`src/rtl/lsu_pkg.sv`:
```
// Shared encodings for the load/store unit: FSM states and fault codes.
package lsu_pkg;

    typedef enum logic [1:0] {
        ST_IDLE = 2'd0,
        ST_BUSY = 2'd1,
        ST_DONE = 2'd2
    } lsu_state_t;

    localparam logic [1:0] FAULT_NONE     = 2'b00;
    localparam logic [1:0] FAULT_MISALIGN = 2'b01;
    localparam logic [1:0] FAULT_TIMEOUT  = 2'b10;

endpackage

```
`src/rtl/lsu_timeout_ctr.sv`:
```
// Counts cycles spent waiting on memory; expired marks the last allowed BUSY cycle.
module lsu_timeout_ctr #(
    parameter int TIMEOUT = 15
) (
    input  logic clk,
    input  logic rst,
    input  logic en,
    input  logic clr,
    output logic expired
);

    localparam int CW = $clog2(TIMEOUT + 1);
    // The count is 0 during the first BUSY cycle, so TIMEOUT-1 is the final one.
    localparam logic [CW-1:0] LAST = CW'(TIMEOUT - 1);

    logic [CW-1:0] cnt_q, cnt_d;

    always_comb begin
        cnt_d = cnt_q;
        if (clr) begin
            cnt_d = '0;
        end else if (en) begin
            cnt_d = cnt_q + CW'(1);
        end
    end

    always_ff @(posedge clk) begin
        if (!rst) begin
            cnt_q <= '0;
        end else begin
            cnt_q <= cnt_d;
        end
    end

    assign expired = en && (cnt_q == LAST);

endmodule

```
`src/rtl/load_store_unit.sv`:
```
// Multi-cycle data-memory stage: req/ack to memory, core stall, load writeback pulse, faults.
// Handshake: mem_req rises with BUSY and stays high with stable we/addr/wdata until the cycle mem_ack is seen.
module load_store_unit
    import lsu_pkg::*;
#(
    parameter int ADDR_W  = 32,
    parameter int DATA_W  = 32,
    parameter int TIMEOUT = 15
) (
    input  logic              clk,
    input  logic              rst,
    input  logic              ex_read,
    input  logic              ex_write,
    input  logic [ADDR_W-1:0] ex_addr,
    input  logic [DATA_W-1:0] ex_wdata,
    input  logic [3:0]        ex_dest,
    output logic              stall,
    output logic              wb_valid,
    output logic [3:0]        wb_reg,
    output logic [DATA_W-1:0] wb_data,
    output logic              ls_done,
    output logic              fault,
    output logic [1:0]        fault_code,
    output logic              mem_req,
    output logic              mem_we,
    output logic [ADDR_W-1:0] mem_addr,
    output logic [DATA_W-1:0] mem_wdata,
    input  logic              mem_ack,
    input  logic [DATA_W-1:0] mem_rdata,
    output logic [1:0]        dbg_state
);

    lsu_state_t        state_q, state_d;
    logic              we_q, we_d;
    logic [ADDR_W-1:0] addr_q, addr_d;
    logic [DATA_W-1:0] wdata_q, wdata_d;
    logic [3:0]        dest_q, dest_d;
    logic [3:0]        wb_reg_q, wb_reg_d;
    logic [DATA_W-1:0] wb_data_q, wb_data_d;
    logic              fault_q, fault_d;
    logic [1:0]        fault_code_q, fault_code_d;
    logic              busy, expired;

    assign busy = (state_q == ST_BUSY);

    lsu_timeout_ctr #(.TIMEOUT(TIMEOUT)) u_timeout (
        .clk     (clk),
        .rst     (rst),
        .en      (busy),
        .clr     (!busy || mem_ack),
        .expired (expired)
    );

    always_comb begin
        state_d      = state_q;
        we_d         = we_q;
        addr_d       = addr_q;
        wdata_d      = wdata_q;
        dest_d       = dest_q;
        wb_reg_d     = wb_reg_q;
        wb_data_d    = wb_data_q;
        fault_d      = 1'b0;
        fault_code_d = fault_code_q;
        stall        = 1'b0;
        case (state_q)
            ST_IDLE: begin
                if (ex_read || ex_write) begin
                    stall   = 1'b1;
                    addr_d  = ex_addr;
                    wdata_d = ex_wdata;
                    dest_d  = ex_dest;
                    we_d    = ex_write;
                    if (ex_addr[1:0] != 2'b00) begin
                        fault_d      = 1'b1;
                        fault_code_d = FAULT_MISALIGN;
                    end else begin
                        state_d = ST_BUSY;
                    end
                end
            end
            ST_BUSY: begin
                stall = 1'b1;
                // An ack in the final allowed cycle still completes the access.
                if (mem_ack) begin
                    state_d = ST_DONE;
                    if (!we_q) begin
                        wb_reg_d  = dest_q;
                        wb_data_d = mem_rdata;
                    end
                end else if (expired) begin
                    state_d      = ST_IDLE;
                    fault_d      = 1'b1;
                    fault_code_d = FAULT_TIMEOUT;
                end
            end
            ST_DONE: begin
                state_d = ST_IDLE;
            end
            default: begin
                state_d = ST_IDLE;
            end
        endcase
    end

    always_ff @(posedge clk) begin
        if (!rst) begin
            state_q      <= ST_IDLE;
            we_q         <= 1'b0;
            addr_q       <= '0;
            wdata_q      <= '0;
            dest_q       <= '0;
            wb_reg_q     <= '0;
            wb_data_q    <= '0;
            fault_q      <= 1'b0;
            fault_code_q <= FAULT_NONE;
        end else begin
            state_q      <= state_d;
            we_q         <= we_d;
            addr_q       <= addr_d;
            wdata_q      <= wdata_d;
            dest_q       <= dest_d;
            wb_reg_q     <= wb_reg_d;
            wb_data_q    <= wb_data_d;
            fault_q      <= fault_d;
            fault_code_q <= fault_code_d;
        end
    end

    assign mem_req    = busy;
    assign mem_we     = busy && we_q;
    assign mem_addr   = {addr_q[ADDR_W-1:2], 2'b00};
    assign mem_wdata  = wdata_q;
    assign ls_done    = (state_q == ST_DONE);
    assign wb_valid   = (state_q == ST_DONE) && !we_q;
    assign wb_reg     = wb_reg_q;
    assign wb_data    = wb_data_q;
    assign fault      = fault_q;
    assign fault_code = fault_code_q;
    assign dbg_state  = state_q;

endmodule

```
`config.mk`:
```
export PLATFORM = asap7
export DESIGN_NAME = load_store_unit
export DESIGN_NICKNAME = d
export VERILOG_FILES = /design/src/rtl/lsu_pkg.sv /design/src/rtl/lsu_timeout_ctr.sv /design/src/rtl/load_store_unit.sv
export SDC_FILE = /design/constraint.sdc
export NUM_CORES = 1
export LEC_CHECK = 0
export ABC_AREA = 1
export ABC_CLOCK_PERIOD_IN_PS = 340
export BUFFER_PORTS_ARGS = -buffer_cell BUFx4_ASAP7_75t_R
export CORE_ASPECT_RATIO = 0.9
export CORE_MARGIN = 2
export CORE_UTILIZATION = 35
export CORNER = TC
export DETAILED_ROUTE_END_ITERATION = 12
export GPL_ROUTABILITY_DRIVEN = 0
export SETUP_SLACK_MARGIN = 2.0
export SYNTH_ARGS = -nofsm -noshare
export SYNTH_HDL_FRONTEND = slang
export SYNTH_HIERARCHICAL = 1
export SYNTH_MINIMUM_KEEP_SIZE = 0
export SYNTH_SLANG_ARGS = --single-unit
```
`constraint.sdc`:
```
# times in ps, capacitances in fF
create_clock -name clk -period 340 [get_ports clk]
set_input_delay 34 -clock clk [delete_from_list [all_inputs] [get_ports clk]]
set_output_delay 34 -clock clk [all_outputs]
set_load 0.5 [all_outputs]
```
After elaboration in Yosys (flattened, before gate mapping)
Cells that the tools add are included.

word-level totals
  output and inout bits = 110
  register bits = 114
  bits of input ports = 105
  word-level logic and storage cells = 54

cells by class
  multiplexer cells = 17
  equal/unequal tests = 9
  bitwise logic cells = 2
  reductions and logical operators = 15
  add/subtract/negate cells = 1

operator list
  kind                 count
  $mux 2               8
  $ne 2x2->1 const B   4
  $pmux 2 s2           2
  $reduce_and 3->1     2
  $mux 1               5
  $reduce_and 5->1     1
  $add 4x1->4 const B  1
  $eq 4x4->1 const B   1
  $pmux 1 s2           2
  $reduce_bool 2->1    2
  $logic_and 1x1->1    3
  $ne 3x2->1 const B   1
  $eq 2x1->1 const B   1
  $eq 2x2->1 const B   1
  $logic_not 1->1      2
  $logic_not 2->1      1
  $logic_or 1x1->1     2
  $ne 2x1->1 const B   1
  $not 1->1            2
  $reduce_and 2->1     1
  $reduce_or 2->1      1

Longest topological paths before layout
Gate-level depths: netlist of the first run.

  word-level depth = 5
  depth in mapped cells = 9
  mapped depth without buffers = 9

Hierarchy
Netlist of the first run, hierarchy kept.

modules (own cells, without submodules)
  module           cells each  instances  sequential area each (um2)  area each (um2)
  load_store_unit  535         1          31.493                      74.868
  lsu_timeout_ctr  26          1          1.166                       3.353

Worst setup path after synthesis of the first run
Ideal clock, no wire load.

  path type = reg-to-reg
  start point = register state_q[1], in the netlist dbg_state[1]
  end point = register fault_code_q[1], in the netlist fault_code[1]
  data required time = 319.2 ps
  stages on the path, launching flop included = 10
  setup slack = 72.3 ps
  period minus slack after synthesis = 267.7 ps
  buffers on the path = 0
  data arrival time = 247.0 ps
  setup time = 20.8 ps
  cell sequence = DFFHQNx1 > INVx4 > NOR2x2 > INVx4 > NOR2x2 > AND4x2 > INVx1 > NOR3x1 > AOI21x1 > NOR2x1

between the ends
  cells in the longest elaborated chain, start to end = 4
  elaborated cells on any way between the ends = 10
  classes of those cells = 5 x eq/ne; 1 x mux; 4 x reduce/logical

ends and longest elaborated chain
  element                     RTL line                source
  from (decl)                 load_store_unit.sv:33   lsu_state_t state_q, state_d;
  from (signal assigned)      load_store_unit.sv:117  state_q <= state_d;
  $eq 2x1->1                  load_store_unit.sv:44   assign busy = (state_q == ST_BUSY);
  net mem_req                 load_store_unit.sv:24   output logic mem_req,
  $logic_and 1x1->1           lsu_timeout_ctr.sv:35   assign expired = en && (cnt_q == LAST);
  net expired                 load_store_unit.sv:42   logic busy, expired;
  $ne 2x1->1 (no line)        --
  $reduce_and 5->1 (no line)  --
  to (signal assigned)        load_store_unit.sv:125  fault_code_q <= fault_code_d;
  to (decl)                   load_store_unit.sv:41   logic [1:0] fault_code_q, fault_code_d;

The timed path passes the listed nets, and every way through them passes these cells.
A chain may end at the register's enable or synchronous reset.

Final worst setup path of the first run
  start point = register state_q[0], in the netlist dbg_state[0]
  end point = output port stall

between the ends
  cells in the longest elaborated chain, start to end = 2
  elaborated cells on any way between the ends = 3
  classes of those cells = 1 x eq/ne; 1 x mux; 1 x reduce/logical

ends and longest elaborated chain
  element                                               RTL line               source
  $eq 2x1->1 / $logic_not 2->1 (equally long branches)  load_store_unit.sv:65  case (state_q)
  $pmux 1 s2 *                                          load_store_unit.sv:65
  to (decl)                                             load_store_unit.sv:17  output logic stall,

Every way passes the cells marked *; elsewhere a longest branch is shown, timed or not.

==> results of run 1 <==
==> area by class of cell <==
class                      instances  area [sq um]  area share [%]
sequential                       112          32.7            29.5
clock buffer                       9         0.919           0.829
multi-input combinational        286          35.5            32.0
tie                                2        0.0875          0.0789
inverter                         120          5.48            4.95
tap                              102          2.97            2.68
timing repair buffer             346          32.0            28.9
clock inverter                     7          1.18            1.07
==> routing by layer <==
layer  up-vias  track usage (%)  wire (um)
M3         365             12.3        890
M7           -                0          0
M1        2406                -          -
M4         104             5.23        331
M6           0                0          0
M5           0             2.51        127
M2        3037             13.6        714
==> worst max-delay path, cell delays in order, from the launching register on <==
cell and delay (ps):
DFFHQNx1 92, NAND2x2 34, NOR2x2 25, INVx4 16, NAND2x1 9, BUFx4 27
==> how the worst min path moves through the flow <==
stage | to | slack [ps] | depth (start not counted)
detailed placement | mem_wdata[28]$_SDFFE_PN0P_ | 53 | 1
finish | addr_q[8]$_SDFFE_PN0P_ | 3 | 4
floorplan | mem_wdata[10]$_SDFFE_PN0P_ | 40 | 2
CTS | addr_q[9]$_SDFFE_PN0P_ | 0.3 | 4
global placement | addr_q[6]$_SDFFE_PN0P_ | 53 | 1
global route | addr_q[30]$_SDFFE_PN0P_ | -0.2 | 4
==> through the flow <==
step	hold slack, ps	instances	instance area, sq um
final	2.81	984	111
after global routing	-0.192	984	111
after CTS	0.267	960	109
after detailed placement	53.0	846	99.8
after global placement	52.7	846	99.8
after floorplan	40.3	562	78.3
==> cell usage after synthesis <==
library cell  instances
AND2x4                1
AND3x1                3
AND3x2                1
AND4x2                1
AOI21x1             105
BUFx12f               6
BUFx2                23
BUFx3                 8
BUFx4f                1
BUFx5                 1
BUFx6f                3
DFFHQNx1            112
INVx1               115
INVx2                 2
INVx4                 2
INVx6                 1
NAND2x1               7
NAND2x2               4
NAND3x1              32
NAND3x2               5
NOR2x1               10
NOR2x2                7
NOR3x1                3
OA21x2                4
OAI21x1             103
TIELOx1               1
==> power breakdown <==
part           internal [mW]  switching (mW)  total (mW)
sequential             0.426          0.0220       0.448
clock                 0.0627           0.148       0.211
combinational          0.122           0.122       0.245
==> timing repair <==
item                                   4_1_cts  5_1_grt
setup endpoints to repair                    0        0
endpoints found under the hold margin       98       24
hold buffers                                98       24
==> cells by family (layout without fill, tap and decap cells) <==
| family | after synthesis | count (layout) | share of synthesized area, % |
|---|---|---|---|
| buffers and inverters | 162 | 482 | 12.9 |
| DFF | 112 | 112 | 41.8 |
| AOI/OAI and AO/OA | 212 | 212 | 31.5 |
| other | 1 | 2 | 0.0559 |
| and+or+nand+nor | 74 | 74 | 13.8 |
==> results.sh, run 1 <==
export IMPL_die_y_um=18.2
export IMPL_slew_violations=0
export IMPL_fin_ws_ps=31.4
export IMPL_cts_setup_buffers=0
export IMPL_cts_sinks=112
export IMPL_power_leakage_nw=100
export IMPL_track_usage_pct=6.80
export IMPL_finalSetupViolations=0
export IMPL_rsz0062_at_grt="false"
export IMPL_rows=51
export IMPL_end_kind="output pin"
export IMPL_io_buffers=212
export IMPL_fill_cells=1004
export IMPL_worst_ep_required_time_ps=306
export IMPL_final_util_pct=51.4
export IMPL_drc=0
export IMPL_worstSetupEndpoint="stall"
export IMPL_grt_max_degree=55
export IMPL_grt_pass1_wl_mm=3.12
export IMPL_dp_hpwl_mm=1.58
export IMPL_hp_start="ex_addr[8]"
export IMPL_ys_seq_area_share_pct=41.8
export IMPL_cp_startpoint="dbg_state[0]$_SDFFE_PN0P_"
export IMPL_hp_class="in -> reg"
export IMPL_cap_violations=0
export IMPL_clk_latency_ps=69
export IMPL_diodes=0
export IMPL_syn_area_sq_um=78.2
export IMPL_worstSetupStartpointType="flop"
export IMPL_timing_rr_end="mem_wdata[3]$_SDFFE_PN0P_"
export IMPL_start_util_pct=36.3
export IMPL_synth_avg_cell_area_sq_um=0.139
export IMPL_ys_top_cells_by_area="DFFHQNx1 42%, AOI21x1 16%, OAI21x1 15%, NAND3x1 6.6%, INVx1 6.4%"
export IMPL_htreeDepth=3
export IMPL_synth_top_cell_area_share_pct=41.8
export IMPL_worst_pin_slew_ps=211
export IMPL_drtPass1Iterations=3
export IMPL_cts_buffers=9
export IMPL_dieArea_sq_um=359
export IMPL_crit_fanout=5
export IMPL_r2r_slack_ps=49
export IMPL_clockBufferDepth=2
export IMPL_synth_top_area_cell="DFFHQNx1"
export IMPL_die_w_um=19.8
export IMPL_place_ws_ps=57.8
export IMPL_tns_ps=0
export IMPL_syn_to_final_growth_pct=41.7
export IMPL_vias=5912
export IMPL_max_slew_margin_rel_pct=34.2
export IMPL_wl_mm=2.06
export IMPL_mostFrequentLayoutCells="221 x BUFx4, 122 x BUFx2, 114 x INVx1, 111 x DFFHQNx1, 105 x AOI21x1"
export IMPL_status="finished, final reports clean"
export IMPL_vias_per_cell=6.01
export IMPL_skew_ps=5.05
export IMPL_min_period_ps=309
export IMPL_core_area_sq_um=216
export IMPL_wl_per_cell_um=2.10
export IMPL_hold_viol=0
export IMPL_timing_rr_start="dbg_state[0]$_SDFFE_PN0P_"
export IMPL_pin_count=215
export IMPL_netlist_instances=561
export IMPL_cts_tree="built"
export IMPL_ys_seq_elements=112
export IMPL_clk_pin_slew_ps=39
export IMPL_irDropWorstVdd_mv=2.94
export IMPL_drtIter0Drc=119
export IMPL_min_period_over_period_pct=90.8
export IMPL_max_freq_mhz=3240
export IMPL_power_density_nw_per_um2=8150
export IMPL_rr_worst_depth=6
export IMPL_power_mw=0.904
export IMPL_ys_types=26
export IMPL_cp_arrival_ps=275
export IMPL_drive_gt1_share_pct=44.4
export IMPL_grt_pass1_vias=5748
export IMPL_nNetsFinal=982
export IMPL_path_class="reg -> out"
export IMPL_yosys_warnings=33
export IMPL_cts_resized=0
export IMPL_globalRouteOverflowTotal=0
export IMPL_ant_nets=0
export IMPL_cts_root_buffer="BUFx4"
export IMPL_final_common_cell="BUFx4"
(Power assumes the default switching activity.)
==> inputs of run 2 (changes only) <==
Settings changed: RECOVER_POWER set to 100.
==> results.sh, run 2 (synthesized netlist as in run 1, its figures left out) <==
export IMPL_crit_fanout=46
export IMPL_fin_ws_ps=24.1
export IMPL_die_w_um=19.8
export IMPL_die_y_um=18.2
export IMPL_switching_share_pct=32.3
export IMPL_internal_power_mw=0.610
export IMPL_worstSetupStartpointType="flop"
export IMPL_drtPass1Iterations=4
export IMPL_clk_latency_ps=69
export IMPL_hp_start="ex_addr[8]"
export IMPL_cp_arrival_ps=371
export IMPL_drive_gt1_share_pct=43.7
export IMPL_hold_viol=0
export IMPL_place_area_sq_um=99.8
export IMPL_rsz0062_at_grt="false"
export IMPL_fill_cells=1010
export IMPL_grt_max_degree=55
export IMPL_path_class="reg -> reg"
export IMPL_cts_buffers=9
export IMPL_min_period_over_period_pct=92.9
export IMPL_clockBufferDepth=2
export IMPL_tns_ps=0
export IMPL_wl_per_cell_um=2.09
export IMPL_end_kind="flop"
export IMPL_seqPwrFrac_pct=49.7
export IMPL_core_area_sq_um=216
export IMPL_ant_nets=0
export IMPL_skew_ps=5.05
export IMPL_htreeDepth=3
export IMPL_power_leakage_nw=99.5
export IMPL_cts_sinks=112
export IMPL_final_common_cell="BUFx4"
export IMPL_mostFrequentLayoutCells="221 x BUFx4, 123 x BUFx2, 114 x INVx1, 111 x DFFHQNx1, 105 x AOI21x1"
export IMPL_min_period_ps=316
export IMPL_power_switching_mw=0.291
export IMPL_track_usage_pct=6.80
export IMPL_combPwrFrac_pct=26.8
export IMPL_globalRouteOverflowTotal=0
export IMPL_seqCellArea_sq_um=32.7
export IMPL_m2_length_um=714
export IMPL_clk_pin_slew_ps=39
export IMPL_m4_length_um=333
export IMPL_finalSetupViolations=0
export IMPL_cp_startpoint="dbg_state[0]$_SDFFE_PN0P_"
export IMPL_worst_ep_required_time_ps=396
export IMPL_drtIter0Drc=105
export IMPL_slew_violations=0
export IMPL_timing_rr_start="dbg_state[0]$_SDFFE_PN0P_"
export IMPL_io_buffers=212
export IMPL_pin_count=215
export IMPL_grt_pass1_vias=5748
export IMPL_diodes=0
export IMPL_place_ws_ps=57.8
export IMPL_hp_class="in -> reg"
export IMPL_rows=51
export IMPL_dieArea_sq_um=359
export IMPL_dr_wl_m3_um=884
export IMPL_clockPowerShare_pct=23.4
export IMPL_cap_violations=0
export IMPL_drc=0
export IMPL_vias_per_cell=5.97
export IMPL_multi_input_area_sq_um=34.8
export IMPL_irDropWorstVdd_mv=2.93
export IMPL_dp_hpwl_mm=1.58
export IMPL_max_slew_margin_rel_pct=34.5
export IMPL_power_density_nw_per_um2=8180
export IMPL_nNetsFinal=982
export IMPL_grt_pass1_wl_mm=3.12
export IMPL_vias=5879
export IMPL_cts_root_buffer="BUFx4"
export IMPL_syn_to_final_growth_pct=40.7
export IMPL_cts_tree="built"
export IMPL_max_freq_mhz=3170
export IMPL_status="finished, final reports clean"
export IMPL_wl_mm=2.06
export IMPL_stdcell_area_sq_um=110
export IMPL_worst_pin_slew_ps=209
export IMPL_start_util_pct=36.3
## run 2: changes by cell type in the layout (fill, tap and decap cells not counted)
cell / change
NAND2x1: +1
BUFx3: +1
NAND2x2: -1
BUFx2: +1
BUFx6f: -2
NOR2x2: -3
NOR2x1: +3
NAND3x2: -3
NAND3x1: +3
## run 2: layer usage
layer / track usage [%] / share of wire (%) / vias to the layer above
M1: - / - / 2409
M2: 13.6 / 35 / 2994
M3: 12.3 / 43 / 372
M4: 5.23 / 16 / 104
M5: 2.51 / 6.2 / 0
M6: 0 / 0 / 0
M7: 0 / 0 / -
## run 2: repair_timing
action,CTS,global route
setup buffers,0,0
hold buffers,98,24
hold endpoints to repair,98,24
gates resized for setup,0,0
## run 2: layout make-up
type / count / share of cell area (%)
multi-input cells: 286 / 31.6
flip-flops and latches: 112 / 29.7
repair buffers: 346 / 29.0
clock buffers: 9 / 0.835
well taps: 102 / 2.70
clock inverters: 7 / 1.07
inverters: 120 / 4.98
tie cells: 2 / 0.0795
## run 2: power by group through the flow
stage / Clock [mW] / Sequential (mW) / Combinational, mW
after CTS: 0.217 / 0.448 / 0.243
after global placement: 0 / 0.465 / 0.220
after detailed placement: 0 / 0.465 / 0.222
after floorplan: 0 / 0.462 / 0.132
final: 0.211 / 0.448 / 0.242
after global routing: 0.228 / 0.450 / 0.255
## run 2: final timing paths
kind	to	depth (start not counted)	slack [ps]
worst min register to register	addr_q[15]$_SDFFE_PN0P_	1	51
worst max-delay path	addr_q[29]$_SDFFE_PN0P_	6	24
worst min-delay path	addr_q[8]$_SDFFE_PN0P_	4	3
worst max register to register	addr_q[29]$_SDFFE_PN0P_	6	24
## run 2: metrics by stage
stage	power [mW]	instances	utilization [%]	hold slack, ps
floorplan	0.593	562	-	40.3
global route	0.933	984	51.0	-0.192
CTS	0.908	960	50.6	0.267
finish	0.900	984	51.0	2.81
global placement	0.685	846	46.3	52.7
detailed placement	0.687	846	46.3	53.0
## run 2: critical path, stage by stage, from the launching register on
cell and delay (ps):
DFFHQNx1 88, NAND2x2 33, NOR2x2 24, INVx4 14, BUFx3 73, OAI21x1 30
AOI21x1 18
==> inputs of run 3 (changes only) <==
Settings changed: ABC_AREA 1 to 0.
==> results.sh, run 3 <==
export IMPL_clk_latency_ps=68
export IMPL_hold_viol=0
export IMPL_hp_class="in -> reg"
export IMPL_drc=0
export IMPL_drive_gt1_share_pct=56.3
export IMPL_path_cells="BUFx2, INVx1, BUFx3, AND3x1, BUFx4"
export IMPL_r2r_slack_ps=36
export IMPL_status="finished, final reports clean"
export IMPL_diodes=0
export IMPL_die_w_um=19.0
export IMPL_start_util_pct=35.9
export IMPL_grt_max_degree=44
export IMPL_m4_length_um=267
export IMPL_yosys_warnings=33
export IMPL_dieArea_sq_um=332
export IMPL_end_kind="output pin"
export IMPL_wl_mm=1.97
export IMPL_synth_top_cell_area_share_pct=46.2
export IMPL_rr_worst_depth=6
export IMPL_skew_ps=5.19
export IMPL_mostFrequentLayoutCells="221 x BUFx4, 145 x INVx1, 112 x DFFHQNx1, 70 x OA211x2, 70 x BUFx2"
export IMPL_ys_top_cells_by_area="DFFHQNx1 46%, OA211x2 12%, AOI211x1 9.2%, INVx1 9.0%, OR2x2 8.3%"
export IMPL_cts_root_buffer="BUFx4"
export IMPL_power_mw=0.901
export IMPL_clockBufferDepth=2
export IMPL_tns_ps=0
export IMPL_worst_ep_required_time_ps=306
export IMPL_synth_most_common_cell="INVx1"
export IMPL_hold_path_depth=3
export IMPL_synth_adder_area_share_pct=0
export IMPL_power_density_nw_per_um2=8990
export IMPL_cap_violations=0
export IMPL_cp_arrival_ps=285
export IMPL_netlist_instances=552
export IMPL_vias_per_cell=6.22
export IMPL_drtIter0Drc=94
export IMPL_final_common_cell="BUFx4"
export IMPL_crit_fanout=43
export IMPL_max_slew_margin_rel_pct=51.0
export IMPL_synth_ff_type="DFFHQNx1"
export IMPL_ys_types=26
export IMPL_synthSimpleGateAreaFrac_pct=17.1
export IMPL_finalSetupViolations=0
export IMPL_synthArstFlopShare_pct=0
export IMPL_final_util_pct=50.9
export IMPL_power_leakage_nw=94.7
export IMPL_cts_tree="built"
export IMPL_rows=49
export IMPL_cts_sinks=112
export IMPL_ys_seq_area_share_pct=46.2
export IMPL_syn_area_sq_um=70.7
export IMPL_ant_nets=0
export IMPL_placed_cells=830
export IMPL_synth_avg_cell_area_sq_um=0.128
export IMPL_final_cells=914
export IMPL_track_usage_pct=7.09
export IMPL_syn_to_final_growth_pct=41.8
export IMPL_rsz0062_at_grt="false"
export IMPL_grt_pass1_vias=5599
export IMPL_hp_start="mem_ack"
export IMPL_synth_xor_area_share_pct=0
export IMPL_fill_cells=987
export IMPL_irDropWorstVdd_mv=3.56
export IMPL_synth_comb_area_leader="compound AO/OA/AOI/OAI gates"
export IMPL_ys_seq_elements=112
export IMPL_drtPass1Iterations=3
export IMPL_globalRouteOverflowTotal=0
export IMPL_htreeDepth=3
export IMPL_timing_rr_start="dbg_state[0]$_SDFFE_PN0P_"
export IMPL_critPathMaxStageDelay_ps=58
export IMPL_worst_pin_slew_ps=157
export IMPL_worstSetupStartpointType="flop"
export IMPL_path_class="reg -> out"
export IMPL_vias=5686
export IMPL_synth_compound_area_share_pct=22.2
export IMPL_min_period_over_period_pct=93.8
export IMPL_dp_hpwl_mm=1.48
export IMPL_m2_length_um=765
export IMPL_core_area_sq_um=197
export IMPL_die_y_um=17.5
export IMPL_nNetsFinal=916
export IMPL_cpMaxStageDelayCell="DFFHQNx1"
export IMPL_dr_wl_m3_um=814
export IMPL_slew_violations=0
export IMPL_grt_pass1_wl_mm=3.03
export IMPL_io_buffers=212
export IMPL_whs_endpoint="dbg_state[1]$_SDFFE_PN0P_"
export IMPL_max_freq_mhz=3140
export IMPL_synth_top_area_cell="DFFHQNx1"
export IMPL_timing_rr_end="mem_wdata[1]$_SDFFE_PN0P_"
export IMPL_cts_buffers=9
export IMPL_clk_pin_slew_ps=32
export IMPL_top_layer_used="M5"
export IMPL_pin_count=215
export IMPL_wl_per_cell_um=2.16
export IMPL_min_period_ps=319
export IMPL_ys_top_cells_by_count="145 x INVx1, 112 x DFFHQNx1, 70 x OA211x2, 67 x OR2x2, 38 x AND4x1"
## run 3: worst max path at each step
stage | start | to | slack [ps] | cells after the start
after floorplan | dbg_state[0]$_SDFFE_PN0P_ | fault_code[0]$_SDFFE_PN0P_ | 31 | 9
after detailed placement | dbg_state[0]$_SDFFE_PN0P_ | mem_wdata[30]$_SDFFE_PN0P_ | 64 | 5
after CTS | dbg_state[0]$_SDFFE_PN0P_ | stall | 4 | 5
after global placement | dbg_state[0]$_SDFFE_PN0P_ | mem_wdata[8]$_SDFFE_PN0P_ | 65 | 5
final | dbg_state[0]$_SDFFE_PN0P_ | mem_we | 21 | 5
after global routing | dbg_state[0]$_SDFFE_PN0P_ | mem_we | 8 | 5
## run 3: through the flow
stage          setup slack (ps)  hold WS [ps]  instance area, sq um
2_1_floorplan              30.7          37.6                  70.7
3_3_place_gp               64.5          58.2                  92.6
3_5_place_dp               64.4          58.1                  92.6
4_1_cts                    4.30          6.01                   100
5_1_grt                    7.68          4.42                   100
6_report                   21.1          8.30                   100
## run 3: critical path: cells and delay by family, from the launching register on
family                 cells  cell delay, ps
buffers and inverters      4             117
AND/OR/NAND/NOR            1              38
flip-flops                 1              58
## run 3: cells by family (layout without fill, tap and decap cells)
logic type             after synthesis  in the layout
AO/OA/AOI/OAI                      115            115
other                                1              2
buffers and inverters              194            457
AND/OR/NAND/NOR                    130            130
flip-flops                         112            112
## run 3: where the power goes
group          internal (mW)  total [mW]  switching (mW)
clock                  0.136       0.268           0.133
sequential             0.421       0.431         0.00978
combinational          0.128       0.202          0.0742
## run 3: repair_timing
| action | 4_1_cts | 5_1_grt |
|---|---|---|
| endpoints found under the hold margin | 67 | 0 |
| hold buffers | 67 | 0 |
| setup endpoints to repair | 1 | 1 |
| resized for setup | 2 | 2 |
| setup buffers | 0 | 1 |
## run 3: layout make-up
class,instances,area (sq um),area share [%]
flip-flops and latches,112,32.7,32.6
inverters,150,6.66,6.65
repair buffers,291,27.6,27.5
clock inverters,3,0.467,0.465
clock buffers,13,2.20,2.20
well taps,98,2.86,2.85
multi-input cells,245,27.7,27.7
tie cells,2,0.0875,0.0872
## run 3: per-layer routing
layer,up-vias,GRT usage (%)
M7,-,0
M6,0,0
M5,0,2.94
M4,111,5.26
M3,364,12.3
M2,2907,14.6
M1,2304,-
